===== src/rtl/icache_tag_pkg.sv =====
// Shared types and helpers for the instruction-cache tag sequencer.
// The state encoding and way-index width are common to the interface, top and victim selector.
package icache_tag_pkg;

  typedef enum logic {
    INIT = 1'b0,
    IDLE = 1'b1
  } tag_state_e;

  // Keeps index vectors at least one bit wide even for degenerate way counts.
  function automatic int way_idx_width(input int nb_ways);
    return (nb_ways > 1) ? $clog2(nb_ways) : 1;
  endfunction

endpackage


===== src/rtl/icache_tag_lookup_ctrl_if.sv =====
// Request-side bundle of the tag sequencer: flush, lookup and refill handshakes.
// Signal names are from the controller's point of view; the fetch unit uses the master modport.
interface icache_tag_lookup_ctrl_if #(
  parameter int NB_WAYS      = 4,
  parameter int SET_ID_WIDTH = 5,
  parameter int TAG_WIDTH    = 9,
  parameter int ADDR_WIDTH   = 32
);
  localparam int WAY_W = icache_tag_pkg::way_idx_width(NB_WAYS);

  logic                    flush_req_i;
  logic                    flush_ack_o;
  logic                    lkp_req_i;
  logic [ADDR_WIDTH-1:0]   lkp_addr_i;
  logic                    lkp_gnt_o;
  logic                    lkp_rvalid_o;
  logic                    lkp_hit_o;
  logic [WAY_W-1:0]        lkp_way_o;
  logic                    refill_req_i;
  logic [WAY_W-1:0]        refill_way_i;
  logic [SET_ID_WIDTH-1:0] refill_set_i;
  logic [TAG_WIDTH-1:0]    refill_tag_i;
  logic                    refill_gnt_o;

  modport master (
    output flush_req_i, lkp_req_i, lkp_addr_i,
    output refill_req_i, refill_way_i, refill_set_i, refill_tag_i,
    input  flush_ack_o, lkp_gnt_o, lkp_rvalid_o, lkp_hit_o, lkp_way_o, refill_gnt_o
  );

  modport slave (
    input  flush_req_i, lkp_req_i, lkp_addr_i,
    input  refill_req_i, refill_way_i, refill_set_i, refill_tag_i,
    output flush_ack_o, lkp_gnt_o, lkp_rvalid_o, lkp_hit_o, lkp_way_o, refill_gnt_o
  );
endinterface


===== src/rtl/icache_tag_victim_sel.sv =====
// Picks the way to replace on a miss: lowest invalid way, otherwise the round-robin pointer.
module icache_tag_victim_sel
  import icache_tag_pkg::*;
#(
  parameter int NB_WAYS = 4,
  localparam int WAY_W  = way_idx_width(NB_WAYS)
) (
  input  logic [NB_WAYS-1:0] valid_i,
  input  logic [WAY_W-1:0]   rr_ptr_i,
  output logic [WAY_W-1:0]   victim_o,
  output logic               all_valid_o
);

  // Scanning downwards leaves the lowest invalid index as the final assignment.
  always_comb begin
    all_valid_o = &valid_i;
    victim_o    = rr_ptr_i;
    for (int i = NB_WAYS - 1; i >= 0; i--) begin
      if (!valid_i[i]) victim_o = WAY_W'(i);
    end
  end

endmodule


===== src/rtl/icache_tag_lookup_ctrl.sv =====
// Tag-array sequencer: invalidation sweeps, lookups with hit compare, victim choice and refill writes.
module icache_tag_lookup_ctrl
  import icache_tag_pkg::*;
#(
  parameter int NB_WAYS      = 4,
  parameter int SET_ID_WIDTH = 5,
  parameter int TAG_WIDTH    = 9,
  parameter int OFFSET_WIDTH = 4,
  parameter int ADDR_WIDTH   = 32
) (
  input  logic                              clk,
  input  logic                              rst,
  icache_tag_lookup_ctrl_if.slave           bus,
  output logic [NB_WAYS-1:0]                tag_req_o,
  output logic                              tag_write_o,
  output logic [SET_ID_WIDTH-1:0]           tag_addr_o,
  output logic [TAG_WIDTH:0]                tag_wdata_o,
  input  logic [NB_WAYS*(TAG_WIDTH+1)-1:0]  tag_rdata_i
);

  localparam int WAY_W = way_idx_width(NB_WAYS);
  localparam logic [SET_ID_WIDTH-1:0] LAST_SET = '1;

  typedef struct packed {
    logic                 valid;
    logic [TAG_WIDTH-1:0] tag;
  } tag_entry_t;

  tag_state_e              state_q, state_d;
  logic [SET_ID_WIDTH-1:0] cnt_q, cnt_d;
  logic                    ack_q, ack_d;
  logic                    rvalid_q;
  logic [TAG_WIDTH-1:0]    tag_q;
  logic [WAY_W-1:0]        rr_q;
  logic                    lkp_gnt, refill_gnt;
  logic [NB_WAYS-1:0]      hits, valids;
  logic [WAY_W-1:0]        hit_way, victim;
  logic                    any_hit, all_valid, rvalid;
  logic                    unused_addr_bits;

  assign unused_addr_bits = ^bus.lkp_addr_i;

  // A flush behaves like the first sweep cycle from either state, so set 0 is written immediately.
  always_comb begin
    state_d     = state_q;
    cnt_d       = cnt_q;
    ack_d       = 1'b0;
    tag_req_o   = '0;
    tag_write_o = 1'b0;
    tag_addr_o  = '0;
    tag_wdata_o = '0;
    lkp_gnt     = 1'b0;
    refill_gnt  = 1'b0;
    if (!rst) begin
      if (bus.flush_req_i) begin
        tag_req_o   = '1;
        tag_write_o = 1'b1;
        cnt_d       = SET_ID_WIDTH'(1);
        state_d     = INIT;
      end else begin
        case (state_q)
          INIT: begin
            tag_req_o   = '1;
            tag_write_o = 1'b1;
            tag_addr_o  = cnt_q;
            cnt_d       = cnt_q + SET_ID_WIDTH'(1);
            if (cnt_q == LAST_SET) begin
              state_d = IDLE;
              ack_d   = 1'b1;
            end
          end
          IDLE: begin
            if (bus.refill_req_i) begin
              refill_gnt  = 1'b1;
              tag_req_o   = NB_WAYS'(1) << bus.refill_way_i;
              tag_write_o = 1'b1;
              tag_addr_o  = bus.refill_set_i;
              tag_wdata_o = {1'b1, bus.refill_tag_i};
            end else if (bus.lkp_req_i) begin
              lkp_gnt    = 1'b1;
              tag_req_o  = '1;
              tag_addr_o = bus.lkp_addr_i[OFFSET_WIDTH +: SET_ID_WIDTH];
            end
          end
          default: state_d = INIT;
        endcase
      end
    end
  end

  always_ff @(posedge clk) begin
    if (rst) begin
      state_q  <= INIT;
      cnt_q    <= '0;
      ack_q    <= 1'b0;
      rvalid_q <= 1'b0;
      tag_q    <= '0;
      rr_q     <= '0;
    end else begin
      state_q  <= state_d;
      cnt_q    <= cnt_d;
      ack_q    <= ack_d;
      rvalid_q <= lkp_gnt;
      if (lkp_gnt) tag_q <= bus.lkp_addr_i[OFFSET_WIDTH+SET_ID_WIDTH +: TAG_WIDTH];
      if (rvalid_q && !any_hit && all_valid) rr_q <= rr_q + WAY_W'(1);
    end
  end

  // Read data arrives the cycle after the grant; lowest hitting way wins.
  always_comb begin
    tag_entry_t entry;
    hit_way = '0;
    for (int w = 0; w < NB_WAYS; w++) begin
      entry     = tag_rdata_i[w*(TAG_WIDTH+1) +: TAG_WIDTH+1];
      valids[w] = entry.valid;
      hits[w]   = entry.valid && (entry.tag == tag_q);
    end
    for (int w = NB_WAYS - 1; w >= 0; w--) begin
      if (hits[w]) hit_way = WAY_W'(w);
    end
  end

  assign any_hit = |hits;

  icache_tag_victim_sel #(.NB_WAYS(NB_WAYS)) u_victim_sel (
    .valid_i     (valids),
    .rr_ptr_i    (rr_q),
    .victim_o    (victim),
    .all_valid_o (all_valid)
  );

  assign rvalid           = rvalid_q && !rst;
  assign bus.lkp_rvalid_o = rvalid;
  assign bus.lkp_hit_o    = rvalid && any_hit;
  assign bus.lkp_way_o    = !rvalid ? '0 : (any_hit ? hit_way : victim);
  assign bus.lkp_gnt_o    = lkp_gnt;
  assign bus.refill_gnt_o = refill_gnt;
  assign bus.flush_ack_o  = ack_q && !rst;

  a_single_hit: assert property (@(posedge clk) disable iff (rst) rvalid_q |-> $onehot0(hits));

endmodule


===== src/flat_wrapper.sv =====
// flat-port wrapper written by rule: the top's interface ports become plain ports
module icache_tag_lookup_ctrl_flat import icache_tag_pkg::*;
#(
  parameter int NB_WAYS      = 4,
  parameter int SET_ID_WIDTH = 5,
  parameter int TAG_WIDTH    = 9,
  parameter int OFFSET_WIDTH = 4,
  parameter int ADDR_WIDTH   = 32
)
  (clk, rst, tag_req_o, tag_write_o, tag_addr_o, tag_wdata_o, tag_rdata_i, bus_flush_req_i, bus_lkp_req_i, bus_lkp_addr_i, bus_refill_req_i, bus_refill_way_i, bus_refill_set_i, bus_refill_tag_i, bus_flush_ack_o, bus_lkp_gnt_o, bus_lkp_rvalid_o, bus_lkp_hit_o, bus_lkp_way_o, bus_refill_gnt_o);
  icache_tag_lookup_ctrl_if #(.NB_WAYS(NB_WAYS), .SET_ID_WIDTH(SET_ID_WIDTH), .TAG_WIDTH(TAG_WIDTH), .ADDR_WIDTH(ADDR_WIDTH)) bus_i ();
  input  logic clk;
  input  logic rst;
  output logic [NB_WAYS-1:0] tag_req_o;
  output logic tag_write_o;
  output logic [SET_ID_WIDTH-1:0] tag_addr_o;
  output logic [TAG_WIDTH:0] tag_wdata_o;
  input  logic [NB_WAYS*(TAG_WIDTH+1)-1:0] tag_rdata_i;
  input wire logic [$bits(bus_i.flush_req_i)-1:0] bus_flush_req_i;
  input wire logic [$bits(bus_i.lkp_req_i)-1:0] bus_lkp_req_i;
  input wire logic [$bits(bus_i.lkp_addr_i)-1:0] bus_lkp_addr_i;
  input wire logic [$bits(bus_i.refill_req_i)-1:0] bus_refill_req_i;
  input wire logic [$bits(bus_i.refill_way_i)-1:0] bus_refill_way_i;
  input wire logic [$bits(bus_i.refill_set_i)-1:0] bus_refill_set_i;
  input wire logic [$bits(bus_i.refill_tag_i)-1:0] bus_refill_tag_i;
  output wire logic [$bits(bus_i.flush_ack_o)-1:0] bus_flush_ack_o;
  output wire logic [$bits(bus_i.lkp_gnt_o)-1:0] bus_lkp_gnt_o;
  output wire logic [$bits(bus_i.lkp_rvalid_o)-1:0] bus_lkp_rvalid_o;
  output wire logic [$bits(bus_i.lkp_hit_o)-1:0] bus_lkp_hit_o;
  output wire logic [$bits(bus_i.lkp_way_o)-1:0] bus_lkp_way_o;
  output wire logic [$bits(bus_i.refill_gnt_o)-1:0] bus_refill_gnt_o;
  assign bus_i.flush_req_i = bus_flush_req_i;
  assign bus_i.lkp_req_i = bus_lkp_req_i;
  assign bus_i.lkp_addr_i = bus_lkp_addr_i;
  assign bus_i.refill_req_i = bus_refill_req_i;
  assign bus_i.refill_way_i = bus_refill_way_i;
  assign bus_i.refill_set_i = bus_refill_set_i;
  assign bus_i.refill_tag_i = bus_refill_tag_i;
  assign bus_flush_ack_o = bus_i.flush_ack_o;
  assign bus_lkp_gnt_o = bus_i.lkp_gnt_o;
  assign bus_lkp_rvalid_o = bus_i.lkp_rvalid_o;
  assign bus_lkp_hit_o = bus_i.lkp_hit_o;
  assign bus_lkp_way_o = bus_i.lkp_way_o;
  assign bus_refill_gnt_o = bus_i.refill_gnt_o;
  icache_tag_lookup_ctrl #(.NB_WAYS(NB_WAYS), .SET_ID_WIDTH(SET_ID_WIDTH), .TAG_WIDTH(TAG_WIDTH), .OFFSET_WIDTH(OFFSET_WIDTH), .ADDR_WIDTH(ADDR_WIDTH)) u_core (.clk(clk), .rst(rst), .bus(bus_i), .tag_req_o(tag_req_o), .tag_write_o(tag_write_o), .tag_addr_o(tag_addr_o), .tag_wdata_o(tag_wdata_o), .tag_rdata_i(tag_rdata_i));
endmodule

===== config.mk =====
export PLATFORM = asap7
export DESIGN_NAME = icache_tag_lookup_ctrl_flat
export DESIGN_NICKNAME = d
export VERILOG_FILES = /design/src/rtl/icache_tag_pkg.sv /design/src/rtl/icache_tag_lookup_ctrl_if.sv /design/src/rtl/icache_tag_victim_sel.sv /design/src/rtl/icache_tag_lookup_ctrl.sv /design/src/flat_wrapper.sv
export SDC_FILE = /design/constraint.sdc
export NUM_CORES = 1
export LEC_CHECK = 0
export ABC_AREA = 1
export BUFFER_PORTS_ARGS = -buffer_cell BUFx2_ASAP7_75t_R
export CORE_ASPECT_RATIO = 1.75
export CORE_MARGIN = 1
export CORE_UTILIZATION = 30
export CORNER = TC
export CTS_BUF_LIST = BUFx4_ASAP7_75t_R
export DETAILED_ROUTE_END_ITERATION = 12
export PLACE_DENSITY_LB_ADDON = 0.1
export SYNTH_ARGS = -nofsm -noshare
export SYNTH_HDL_FRONTEND = slang
export SYNTH_SLANG_ARGS = --single-unit

===== constraint.sdc =====
# times in ps, capacitances in fF
create_clock -name clk -period 320 [get_ports clk]
set_input_delay 64 -clock clk [delete_from_list [all_inputs] [get_ports clk]]
set_output_delay 64 -clock clk [all_outputs]
set_load 1 [all_outputs]

# Yosys cells after proc, flatten, opt, wreduce, memory -nomap -nowiden
# Index checks and enable logic that the tools add are counted.
# Widths: inputs -> output; s select.
[op_classes] shift=1 mux=40 reduce_logical=15 n_addsub=2 n_eq_ne=6 bitwise=1
[ops] op="$mux 10" count=4
[ops] op="$eq 9x9->1" count=4
[ops] op="$mux 2" count=10
[ops] op="$mux 5" count=4
[ops] op="$mux 4" count=4
[ops] op="$mux 1" count=15
[ops] op="$pmux 5 s2" count=1
[ops] op="$logic_and 1x1->1" count=9
[ops] op="$pmux 4 s2" count=1
[ops] op="$add 5x1->5 const B" count=1
[ops] op="$eq 5x5->1 const B" count=1
[ops] op="$reduce_and 4->1" count=1
[ops] op="$reduce_or 4->1" count=1
[ops] op="$shl 1x2->4 const A" count=1
[ops] op="$reduce_or 3->1" count=1
[ops] op="$add 2x1->2 const B" count=1
[ops] op="$logic_not 1->1" count=2
[ops] op="$ne 2x2->1 const B" count=1
[ops] op="$pmux 1 s2" count=1
[ops] op="$reduce_or 2->1" count=1
[ops] op="$not 1->1" count=1
[totals] in_bits=93 out_inout_bits=27 regBits=19

# Longest topological paths before layout
# Gate-level depths: netlist of the first run.
[depth] depth_word=8 ltp_mapped=11 depth_no_buf=10

# By module
# From an unflattened synthesis of the first run, not the netlist that was laid out.
[hier_totals] hier_cells=285 hier_area_um2=35.342
[modules_own_cells] mod="icache_tag_lookup_ctrl" area_per_inst_um2=34.628 cells_per_inst=277 n_inst=1
[modules_own_cells] mod="icache_tag_victim_sel" area_per_inst_um2=0.714 cells_per_inst=8 n_inst=1

# Worst setup path after synthesis of the first run
# No wires, ideal clock.
[synth_path] path_kind="reg2out" start="reg u_core.tag_q[7]" end="out bus_lkp_way_o[0]" path_slack_ps=35.2 path_stages_with_launch=9 t_required_ps=256.0 path_buffers=1 t_arrival_ps=220.8 cell_sequence="DFFHQNx1 BUFx12f XOR2x1 NAND2x2 NOR2x2 NAND3x2 NAND2x2 OR3x1 AOI21x1"
[synth_via] elab_chain_len=8
[synth_rtl] element="start: declaration" line_no="icache_tag_lookup_ctrl.sv:33" source="logic [TAG_WIDTH-1:0] tag_q;"
[synth_rtl] element="start signal: assignment" line_no="icache_tag_lookup_ctrl.sv:104" source="if (lkp_gnt) tag_q <= bus.lkp_addr_i[OFFSET_WIDTH+SET_ID_WIDTH +: TAG_WIDTH];"
[synth_rtl] element="$eq 9x9->1" line_no="icache_tag_lookup_ctrl.sv:116" source="hits[w] = entry.valid && (entry.tag == tag_q);"
[synth_rtl] element="$logic_and 1x1->1" line_no="icache_tag_lookup_ctrl.sv:116"
[synth_rtl] element="$mux 2 (4 in series)" line_no="icache_tag_lookup_ctrl.sv:119" source="if (hits[w]) hit_way = WAY_W'(w);"
[synth_rtl] element="$mux 2 * (2 in series)" line_no="icache_tag_lookup_ctrl.sv:135" source="assign bus.lkp_way_o = !rvalid ? '0 : (any_hit ? hit_way : victim);"
[synth_rtl] element="end: declaration" line_no="flat_wrapper.sv:30" source="output wire logic [$bits(bus_i.lkp_way_o)-1:0] bus_lkp_way_o;"
# Every way passes the cells marked *; elsewhere a longest branch is shown, timed or not.

# Worst setup path in the final report of the first run
# Same ends and word-level chain as after synthesis.

==> out/qor.csv, run 1 <==
stage;metric;value;unit
power_and_ir_drop;sw frac;0.289;
global_route;total track usage;0.0656;
routing;# DRC;0;
worst_hold_path;Hold Path Stages;2;
setup_path;R2R depth;11;
routing;Routed Antenna Nets;0;
setup_path;crit end category;output pin;
global_route;gr ovfl total;0;
setup_path;most frequent CP cell;NAND2x2;
synth;Cell Area, Synth;32.4;µm²
place;Area after DPL;42.8;µm²
layout;final instance area;44.2;µm²
synth;sequential area share after synthesis;0.171;
place;gpl congestion;0.566;
layout;register area;5.58;µm²
routing;Pre-antenna DRT Iters;2;
global_route;first-pass GRT wire length;1280;µm
synth;Synth Flop Type;DFFHQNx1;
layout;Synth-to-Final Area Change;36.3;%
floorplan;Die W;9.86;µm
floorplan;Die Y;15.8;µm
place;Port Buffer Count;101;
power_and_ir_drop;Flop pwr share;0.430;
layout;ratio of cells with drive above 1 in the final layout;0.540;
timing;actual slew at the worst max-slew pin;69.3;ps
layout;Multi-input gate area;24.1;µm²
routing;M2 wire length;272;µm
worst_hold_path;HP Class;primary input to flop;
setup_path;critical path type;flop to output pin;
layout;final core occ;0.418;
routing;Routed WL per cell;1.73;µm
floorplan;area of the core;106;µm²
synth;synth unique cells;35;
layout;Antenna Cells;0;
global_route;vias in the first global route;2774;
synth;Gate Count Post-Synth;268;
status;failing checks;setup timing;
clocking;# H-tree levels;1;
layout;Final #Nets;477;
power_and_ir_drop;Max VDD drop;1.34;mV
synth;Post-Syn Nets;361;
routing;uppermost routed layer;M5;
power_and_ir_drop;switching power;47.6;µW
place;Post-DP HPWL;732;µm
timing;Clock Skew;3.60;ps
setup_path;Startpoint Class;flop;
routing;via count;2600;
timing;min setup slack post-route;-44.2;ps
synth;register bit total from synthesis;19;
synth;synth warn;1;
clocking;total CTS buffers;3;
clocking;Worst-path clk slew;23;ps
clocking;clock sink count;19;
power_and_ir_drop;Pleak;0.0410;µW
timing;Hold Slack;40.2;ps
power_and_ir_drop;clock power share;0.244;
clocking;CTS tree;built;
timing;Max Clk Rate;2750;MHz
timing;Tmin final;364;ps
synth;ys async rst share;0;
setup_path;cells along the critical path;BUFx6f > XOR2x1 > NAND2x2 > NOR2x2 > NAND3x2 > NAND2x2 > OR3x1 > AOI21x1 > BUFx3;
clocking;Root Driver;BUFx4;
routing;Via density;5.38;
power_and_ir_drop;Internal;117;µW
floorplan;Rows;50;
timing;Final period util;1.14;
floorplan;Total Die Area;155;µm²
timing;relative slew slack;0.783;
routing;drt total wl;836;µm
routing;drt first-iter violations;23;
clocking;maximum buffer depth of the clock tree;2;
floorplan;initial core utilization;0.307;
setup_path;critical path's slowest cell;DFFHQNx1;
setup_path;CP arrival;300;ps
clocking;Clk Latency, worst-skew pair;52;ps
power_and_ir_drop;Comb pwr share;0.326;
timing;Final setup viols;3;
setup_path;Max FO, Critical Path;7;
layout;Layout fillers;619;
setup_path;Slowest Stage Delay on Critical Path;59;ps
setup_path;Critical Path RT;256;ps
routing;M4 wire length;48;µm
floorplan;Ports;120;
power_and_ir_drop;PD cells;3730;nW/µm²
status;status;finished, violations left;
timing;RSZ-0062 raised after global routing;true;
synth;Post-Syn Area per Cell;0.121;µm²
routing;M3 wire len;453;µm
global_route;pin count of the biggest net entering global routing;19;
timing;Slew Limit Fails;0;
run;Max-Cap Viols;0;
timing;Final Hold Fails;0;
per-layer routing:
layer | up-vias | track usage
M7 | - | 0
M6 | 0 | 0
M5 | 0 | 0.0319
M4 | 53 | 0.0164
M3 | 123 | 0.157
M2 | 1350 | 0.110
M1 | 1074 | -
what timing repair did:
item / in CTS / in global routing
setup buffers: 7 / 0
hold buffers: 0 / 0
gates resized for setup: 8 / 5
cloned: 1 / 0
pin swaps: 3 / 1
setup endpoints to repair: 5 / 8
layout make-up:
type,instances,area share
inverters,29,0.0307
multi-input cells,207,0.545
flip-flops and latches,19,0.126
clock buffers,3,0.00693
well taps,100,0.0660
repair buffers,124,0.224
clock inverters,1,0.00132
flip-flops by register name (all words and copies together), names as in the netlist:
| register | cells |
|---|---|
| u_core.ack_q | 1 |
| u_core.cnt_q | 5 |
| u_core.rr_q | 2 |
| u_core.rvalid_q | 1 |
| u_core.state_q | 1 |
| u_core.tag_q | 9 |
worst max-delay path: cells and delay by family (launching register included):
| family | cells | cell delay (ps) |
|---|---|---|
| flops | 1 | 59 |
| buf+inv | 2 | 48 |
| xor+xnor | 1 | 31 |
| simple gates | 5 | 96 |
| compound gates | 1 | 13 |
kinds of logic (layout without fill, tap and decap cells):
| kind of cell | Yosys count | after routing | share of synthesized area |
|---|---|---|---|
| XOR/XNOR | 34 | 34 | 0.174 |
| buffers and inverters | 42 | 157 | 0.0922 |
| AND/OR/NAND/NOR | 124 | 124 | 0.388 |
| AO/OA/AOI/OAI | 49 | 49 | 0.175 |
| flip-flops | 19 | 19 | 0.171 |
power groups by stage:
stage,registers [µW],logic [µW],clock network (µW)
6_report,71.0,53.8,40.2
5_1_grt,71.0,56.5,43.4
4_1_cts,71.0,54.4,41.7
3_5_place_dp,73.9,54.0,0
3_3_place_gp,73.9,53.8,0
2_1_floorplan,73.8,29.8,0
worst paths after layout:
check             slack (ps)                         start                            to
setup / recovery         -44  u_core.tag_q[7]$_SDFFE_PP0P_              bus_lkp_way_o[0]
hold / removal            40             bus_lkp_addr_i[9]  u_core.tag_q[0]$_SDFFE_PP0P_
setup reg to reg          51  u_core.tag_q[7]$_SDFFE_PP0P_   u_core.rr_q[0]$_SDFFE_PP0P_
hold reg to reg           65   u_core.rr_q[0]$_SDFFE_PP0P_   u_core.rr_q[0]$_SDFFE_PP0P_
stage by stage:
stage                     TNS [ps]  power [µW]  setup slack [ps]  cells
final                         -119         165             -44.2    483
after detailed placement         0         128              3.28    471
after global routing          -154         171             -55.5    483
after floorplan                  0         104              35.2    268
after CTS                     -135         167             -47.6    483
after global placement           0         128              4.03    471
Yosys cell counts (6+ instances only):
cell      instances  share of area
DFFHQNx1         19           0.17
NOR2x1           30          0.081
XOR2x1            8          0.043
NAND2x1          32          0.086
OAI21x1           6          0.022
XOR2x2           15          0.074
AO21x1            9          0.024
AND3x1           11          0.030
XNOR2x2           7          0.035
OA211x2          11          0.040
AND2x2           16          0.043
INVx1            27          0.036
BUFx6f            7          0.031
AOI21x1           9          0.032
OR3x1             7          0.019
NAND3x1           7          0.035
layout by cell type, fill, tap and decap left out, types with 5 or more instances in the layout:
master / netlist / final
BUFx2: 5 / 98
OA211x2: 11 / 11
AO21x1: 9 / 9
DFFHQNx1: 19 / 16
NAND2x2: 5 / 5
XOR2x1: 8 / 8
NOR2x2: 3 / 6
XNOR2x2: 7 / 7
OA21x2: 5 / 5
BUFx6f: 7 / 8
NAND3x1: 7 / 7
INVx1: 27 / 26
OAI21x1: 6 / 6
OR3x1: 7 / 7
NOR2x1: 30 / 27
BUFx3: 0 / 17
AND2x2: 16 / 16
NAND2x1: 32 / 32
XOR2x2: 15 / 15
AOI21x1: 9 / 9
AND3x1: 11 / 11
No activity file was read; power rests on OpenSTA's default activity.
==> inputs of run 2 (changes only) <==
==> constraint.sdc (replaced) <==
# times in ps, capacitances in fF
create_clock -name clk -period 320 [get_ports clk]
set_input_delay 16 -clock clk [delete_from_list [all_inputs] [get_ports clk]]
set_output_delay 16 -clock clk [all_outputs]
set_load 1 [all_outputs]
==> run 2 against run 1 <==
The flow still finishes with violations (setup timing). Maximum frequency increased by 11%. Utilization fell by 0.41 points. Wire length decreased by 3.7%. Sequential power barely moved. Global-route usage fell by 0.17 points. Final cell count is 0.41% higher. Cell area is 0.99% lower. Largest power group unchanged. Setup slack improved by 37 ps.
==> out/qor.csv, run 2 (synthesized netlist as in run 1, its figures left out) <==
stage;metric;value;unit
worst_hold_path;HP Class;primary input to flop;
timing;Final Hold Fails;0;
power_and_ir_drop;Pleak;0.0392;µW
timing;actual slew at the worst max-slew pin;89.6;ps
clocking;CTS tree;built;
floorplan;area of the core;106;µm²
timing;min setup slack post-route;-7.38;ps
setup_path;CP arrival;311;ps
routing;drt first-iter violations;27;
clocking;total CTS buffers;3;
floorplan;Rows;50;
setup_path;R2R depth;10;
run;Max-Cap Viols;0;
routing;# DRC;0;
setup_path;Max FO, Critical Path;7;
timing;Final setup viols;2;
setup_path;critical path's slowest cell;DFFHQNx2;
routing;Routed WL per cell;1.66;µm
clocking;Root Driver;BUFx4;
timing;RSZ-0062 raised after global routing;true;
timing;Clock Skew;3.18;ps
layout;Final #Nets;479;
clocking;Clk Latency, worst-skew pair;52;ps
timing;Max Clk Rate;3050;MHz
layout;commonest non-fill, non-tap cells in the layout;BUFx2, NAND2x1, NOR2x1;
setup_path;cells along the critical path;XOR2x2 > NAND2x1 > NOR2x1 > NAND3x1 > NAND2x2 > OR3x1 > AOI21x1 > BUFx3;
timing;Tmin final;327;ps
setup_path;CP Depth;8;
routing;Pre-antenna DRT Iters;2;
setup_path;CP Launch Point;u_core.tag_q[3]$_SDFFE_PP0P_;
routing;Routed Antenna Nets;0;
layout;Antenna Cells;0;
setup_path;Slowest Stage Delay on Critical Path;86;ps
setup_path;Crit Reg-Reg Startpoint;u_core.tag_q[3]$_SDFFE_PP0P_;
setup_path;flop2flop setup slack;40;ps
setup_path;Critical Path RT;304;ps
global_route;gr ovfl total;0;
setup_path;worst setup path end;bus_lkp_way_o[0];
place;Post-DP HPWL;709;µm
clocking;Worst-path clk slew;23;ps
layout;largest registers;u_core.tag_q x9, u_core.cnt_q x5, u_core.rr_q x2;
layout;Largest register FFs;9;
place;gpl congestion;0.579;
global_route;first-pass GRT wire length;1240;µm
layout;Finished Layout Cells;485;
status;failing checks;setup timing;
layout;ratio of cells with drive above 1 in the final layout;0.532;
setup_path;critical path type;flop to output pin;
floorplan;Ports;120;
layout;Top reg by flops;u_core.tag_q;
setup_path;crit end category;output pin;
place;post-placement cell count;463;
routing;Via density;5.24;
power_and_ir_drop;PD cells;3790;nW/µm²
timing;Slew Limit Fails;0;
status;status;finished, violations left;
global_route;pin count of the biggest net entering global routing;19;
power_and_ir_drop;Max VDD drop;1.70;mV
floorplan;Die W;9.86;µm
floorplan;Die Y;15.8;µm
place;Port Buffer Count;101;
timing;relative slew slack;0.720;
setup_path;delay-heaviest family, CP;simple AND/OR/NAND/NOR gates;
layout;commonest non-fill, non-tap cell in the layout;BUFx2;
routing;via count;2540;
timing;Hold Slack;1.19;ps
clocking;# H-tree levels;1;
setup_path;reg2reg end;u_core.rr_q[1]$_SDFFE_PP0P_;
floorplan;initial core utilization;0.307;
routing;drt total wl;805;µm
global_route;total track usage;0.0639;
setup_path;CP Buf/Inv Count;1;
floorplan;Total Die Area;155;µm²
timing;Setup TNS;-9.99;ps
global_route;vias in the first global route;2619;
layout;Synth-to-Final Area Change;35.0;%
setup_path;Startpoint Class;flop;
timing;Final period util;1.02;
clocking;maximum buffer depth of the clock tree;2;
clocking;clock sink count;19;
run 2: cell types whose count changed in the layout (fill, tap and decap cells not counted), sizes merged:
| cell | delta |
|---|---|
| BUF | +2 |
run 2: area by class of cell:
| class | count | area [µm²] |
|---|---|---|
| fill | 595 | 61.9 |
| multi-input combinational | 207 | 23.9 |
| timing repair buffer | 126 | 9.67 |
| sequential | 19 | 5.58 |
| tap | 100 | 2.92 |
| inverter | 29 | 1.34 |
| clock buffer | 3 | 0.306 |
| clock inverter | 1 | 0.0583 |
run 2: worst min path at each step:
stage	from	end	slack, ps	cells past startpoint
global placement	rst	u_core.rr_q[1]$_SDFFE_PP0P_	47	2
detailed placement	rst	u_core.rr_q[1]$_SDFFE_PP0P_	48	2
finish	bus_lkp_req_i	u_core.rvalid_q$_SDFF_PP0_	1	3
floorplan	bus_flush_req_i	u_core.cnt_q[0]$_SDFFE_PP0P_	27	1
CTS	bus_lkp_req_i	u_core.rvalid_q$_SDFF_PP0_	0.6	3
global route	bus_lkp_req_i	u_core.rvalid_q$_SDFF_PP0_	0.9	3
run 2: worst min-delay path, stage by stage:
cell	delay [ps]
BUFx2	15
AND2x4	21
AND3x1	16
run 2: per-stage QoR:
| stage | setup slack (ps) | area, µm² | utilization | power, µW |
|---|---|---|---|---|
| after floorplan | 78.0 | 32.4 | - | 104 |
| after global placement | 31.8 | 41.7 | 0.395 | 127 |
| after detailed placement | 31.1 | 41.7 | 0.395 | 127 |
| after CTS | -12.4 | 43.4 | 0.411 | 168 |
| after global routing | -19.5 | 43.8 | 0.414 | 172 |
| final | -7.38 | 43.8 | 0.414 | 166 |
run 2: power breakdown:
group | total, µW | leakage (µW) | switching (µW) | internal (µW)
registers | 70.9 | 0.00433 | 0.635 | 70.3
logic | 54.5 | 0.0345 | 24.6 | 29.9
clock network | 40.3 | 0.000409 | 22.5 | 17.8
total | 166 | 0.0392 | 47.7 | 118
run 2: repair_timing:
action | CTS | global route
endpoints found under the hold margin | 11 | 0
endpoints found under the setup margin | 3 | 3
pin swaps | 8 | 1
resized for setup | 7 | 1
hold buffers | 11 | 0
setup buffers | 4 | 3
run 2: per-layer routing:
layer	routed length (µm)	share of wire	GRT usage	up-vias
M1	-	-	-	1077
M2	269	0.33	0.116	1275
M3	434	0.54	0.146	135
M4	48	0.060	0.0167	53
M5	52	0.065	0.0289	0
M6	0	0	0	0
M7	0	0	0	-
==> inputs of run 3 (changes only) <==
Settings changed: SYNTH_HIERARCHICAL set to 1, SYNTH_MINIMUM_KEEP_SIZE set to 0.
==> run 3 against run 2 <==
The run still ends with setup timing unresolved. Final cell count up 6.4%. Maximum frequency up 1.7%. Cell area up 8.2%. Register-to-register slack worse by 14 ps. First-iteration DRC count down 7.4%. Critical path type unchanged. Largest cell class unchanged. Highest routed layer unchanged.
==> out/qor.csv, run 3 <==
stage;metric;value;unit
synth;complex-gate fraction of the synthesized area;0.206;
layout;Final #Nets;506;
layout;largest registers;u_core/tag_q x9, u_core/cnt_q x5, u_core/rr_q x2;
timing;Final Hold Fails;0;
status;status;finished, violations left;
routing;drt first-iter violations;25;
floorplan;Ports;120;
synth;Gate Count Post-Synth;285;
global_route;first-pass GRT wire length;1500;µm
global_route;gr ovfl total;0;
layout;Antenna Cells;0;
synth;simple-gate share of the synthesized area;0.384;
run;Max-Cap Viols;0;
synth;top-area cell type share of the netlist area;0.157;
synth;Post-Syn Nets;378;
timing;RSZ-0062 raised after global routing;true;
floorplan;Die Y;16.4;µm
layout;commonest non-fill, non-tap cells in the layout;BUFx2, INVx1, AND3x1;
routing;Routed WL per cell;1.87;µm
clocking;Root Driver;BUFx4;
clocking;CTS tree;built;
synth;top cells by area, synth;DFFHQNx1, XOR2x2, AND3x1;
synth;register bit total from synthesis;19;
place;post-placement cell count;487;
routing;via count;2916;
power_and_ir_drop;sw frac;0.310;
setup_path;Critical Path RT;304;ps
synth;Post-Syn Area per Cell;0.124;µm²
setup_path;crit end category;output pin;
clocking;# H-tree levels;1;
power_and_ir_drop;Internal;122;µW
layout;final core occ;0.414;
synth;post-synthesis adder-cell area fraction;0;
setup_path;Max FO, Critical Path;5;
global_route;total track usage;0.0726;
routing;Pre-antenna DRT Iters;4;
place;Post-DP HPWL;829;µm
setup_path;CP Launch Point;u_core/tag_q[7]$_SDFFE_PP0P_;
synth;synth cell count leaders;INVx1, AND3x1, NAND2x1;
layout;Synth-to-Final Area Change;34.0;%
routing;drt total wl;964;µm
power_and_ir_drop;PD cells;3730;nW/µm²
floorplan;area of the core;114;µm²
synth;area leader, netlist;DFFHQNx1;
place;gpl congestion;0.572;
routing;Routed Antenna Nets;0;
global_route;pin count of the biggest net entering global routing;17;
floorplan;Total Die Area;167;µm²
timing;Final setup viols;2;
timing;Final period util;1.01;
layout;commonest non-fill, non-tap cell in the layout;BUFx2;
setup_path;cells along the critical path;BUFx6f > XOR2x1 > NAND3x1 > NOR3x2 > NOR2x2 > AND2x4 > NAND2x2 > AOI21x1 > BUFx3;
layout;Layout fillers;657;
global_route;vias in the first global route;3139;
status;failing checks;setup timing;
clocking;total CTS buffers;3;
timing;Max Clk Rate;3110;MHz
worst_hold_path;min-delay src;bus_flush_req_i;
synth;largest family of logic cells by synthesized area;simple AND/OR/NAND/NOR gates;
synth;ys async rst share;0;
timing;Clock Skew;2.38;ps
synth;synth warn;34;
layout;ratio of cells with drive above 1 in the final layout;0.558;
clocking;maximum buffer depth of the clock tree;2;
setup_path;Slowest Stage Delay on Critical Path;65;ps
synth;Cell Area, Synth;35.3;µm²
setup_path;critical path type;flop to output pin;
clocking;Clk Latency, worst-skew pair;53;ps
power_and_ir_drop;switching power;54.8;µW
timing;min setup slack post-route;-1.86;ps
layout;register area;5.61;µm²
layout;Finished Layout Cells;516;
clocking;Worst-path clk slew;24;ps
routing;# DRC;0;
synth;sequential area share after synthesis;0.157;
setup_path;Crit Reg-Reg Startpoint;u_core/tag_q[3]$_SDFFE_PP0P_;
power_and_ir_drop;Pleak;0.0431;µW
layout;Multi-input gate area;25.8;µm²
power_and_ir_drop;Comb pwr share;0.354;
setup_path;CP arrival;306;ps
timing;Tmin final;322;ps
floorplan;Die W;10.2;µm
worst_hold_path;HP Class;primary input to flop;
power_and_ir_drop;Flop pwr share;0.400;
floorplan;initial core utilization;0.309;
synth;Synth Flop Type;DFFHQNx1;
timing;Slew Limit Fails;0;
power_and_ir_drop;clock power share;0.246;
setup_path;delay-heaviest family, CP;simple AND/OR/NAND/NOR gates;
routing;Via density;5.65;
synth;post-synthesis xor/xnor area fraction;0.136;
clocking;clock sink count;19;
floorplan;Rows;52;
synth;synth unique cells;41;
timing;actual slew at the worst max-slew pin;121;ps
place;Port Buffer Count;101;
setup_path;Startpoint Class;flop;
power_and_ir_drop;Max VDD drop;1.59;mV
layout;Top reg by flops;u_core/tag_q;
timing;relative slew slack;0.622;
setup_path;critical path's slowest cell;DFFHQNx1;
synth;count leader, synth;INVx1;
setup_path;CP Buf/Inv Count;2;
layout;Largest register FFs;9;
[run 3: cell count changes after synthesis, moves of 3 or more]
cell,before,now
XNOR2x2,7,2
AND2x4,2,5
OA21x2,5,18
AND3x1,11,23
AND2x2,16,5
INVx1,27,35
NOR2x1,30,19
NAND2x1,32,21
AND4x1,0,5
AO32x1,0,4
NOR2x2,3,6
BUFx12f,1,4
OA211x2,11,8
[run 3: worst reg2reg max path, delay by kind of cell (launching register included)]
kind | cells | stage delay (ps)
simple gates | 8 | 147
flops | 1 | 70
buf+inv | 3 | 66
[run 3: area by class of cell]
cell class	instances	share of cell area
Clock inverter	1	0.00185
Sequential cell	19	0.119
Clock buffer	3	0.00647
Inverter	37	0.0360
Multi-Input combinational cell	213	0.545
Tap cell	104	0.0641
Timing Repair Buffer	139	0.228
[run 3: final timing paths]
| check | endpoint | slack [ps] | depth (start not counted) |
|---|---|---|---|
| hold / removal | u_core/cnt_q[0]$_SDFFE_PP0P_ | 7 | 3 |
| setup / recovery | bus_lkp_way_o[0] | -2 | 9 |
| hold reg to reg | u_core/cnt_q[2]$_SDFFE_PP0N_ | 63 | 1 |
| setup reg to reg | u_core/rr_q[0]$_SDFFE_PP0P_ | 26 | 11 |
[run 3: stage by stage]
step | setup slack (ps) | TNS, ps | area [µm²] | hold slack, ps | total power (µW)
CTS | -6.75 | -13.0 | 47.0 | 5.12 | 179
detailed placement | 32.2 | 0 | 44.4 | 41.5 | 133
floorplan | 70.4 | 0 | 35.3 | 24.2 | 108
global route | -13.4 | -34.1 | 47.3 | 5.24 | 184
global placement | 32.7 | 0 | 44.4 | 41.1 | 133
finish | -1.86 | -3.14 | 47.3 | 6.75 | 177
[run 3: power by group through the flow]
stage / sequential (µW) / combinational, µW / clock [µW]
2_1_floorplan: 73.6 / 34.1 / 0
3_3_place_gp: 73.7 / 59.5 / 0
3_5_place_dp: 73.6 / 59.6 / 0
4_1_cts: 70.6 / 62.8 / 45.2
5_1_grt: 70.7 / 65.6 / 47.5
6_report: 70.7 / 62.5 / 43.4
[run 3: kinds of logic (layout without fill, tap and decap cells)]
family	after synthesis	after routing
buf+inv	53	180
compound gates	63	63
xor+xnor	29	29
simple gates	121	121
flops	19	19
[run 3: routing by layer]
metal / global-route usage / up-vias / wire, µm
M1: - / 1191 / -
M2: 0.119 / 1537 / 295
M3: 0.176 / 148 / 535
M4: 0.0275 / 40 / 87
M5: 0.0258 / 0 / 46
M6: 0 / 0 / 0
M7: 0 / - / 0
[run 3: repair_timing]
action / 4_1_cts / 5_1_grt
pin swaps: 3 / 4
endpoints found under the hold margin: 11 / 0
resized for setup: 15 / 4
hold buffers: 14 / 0
setup endpoints to repair: 3 / 3
setup buffers: 9 / 2
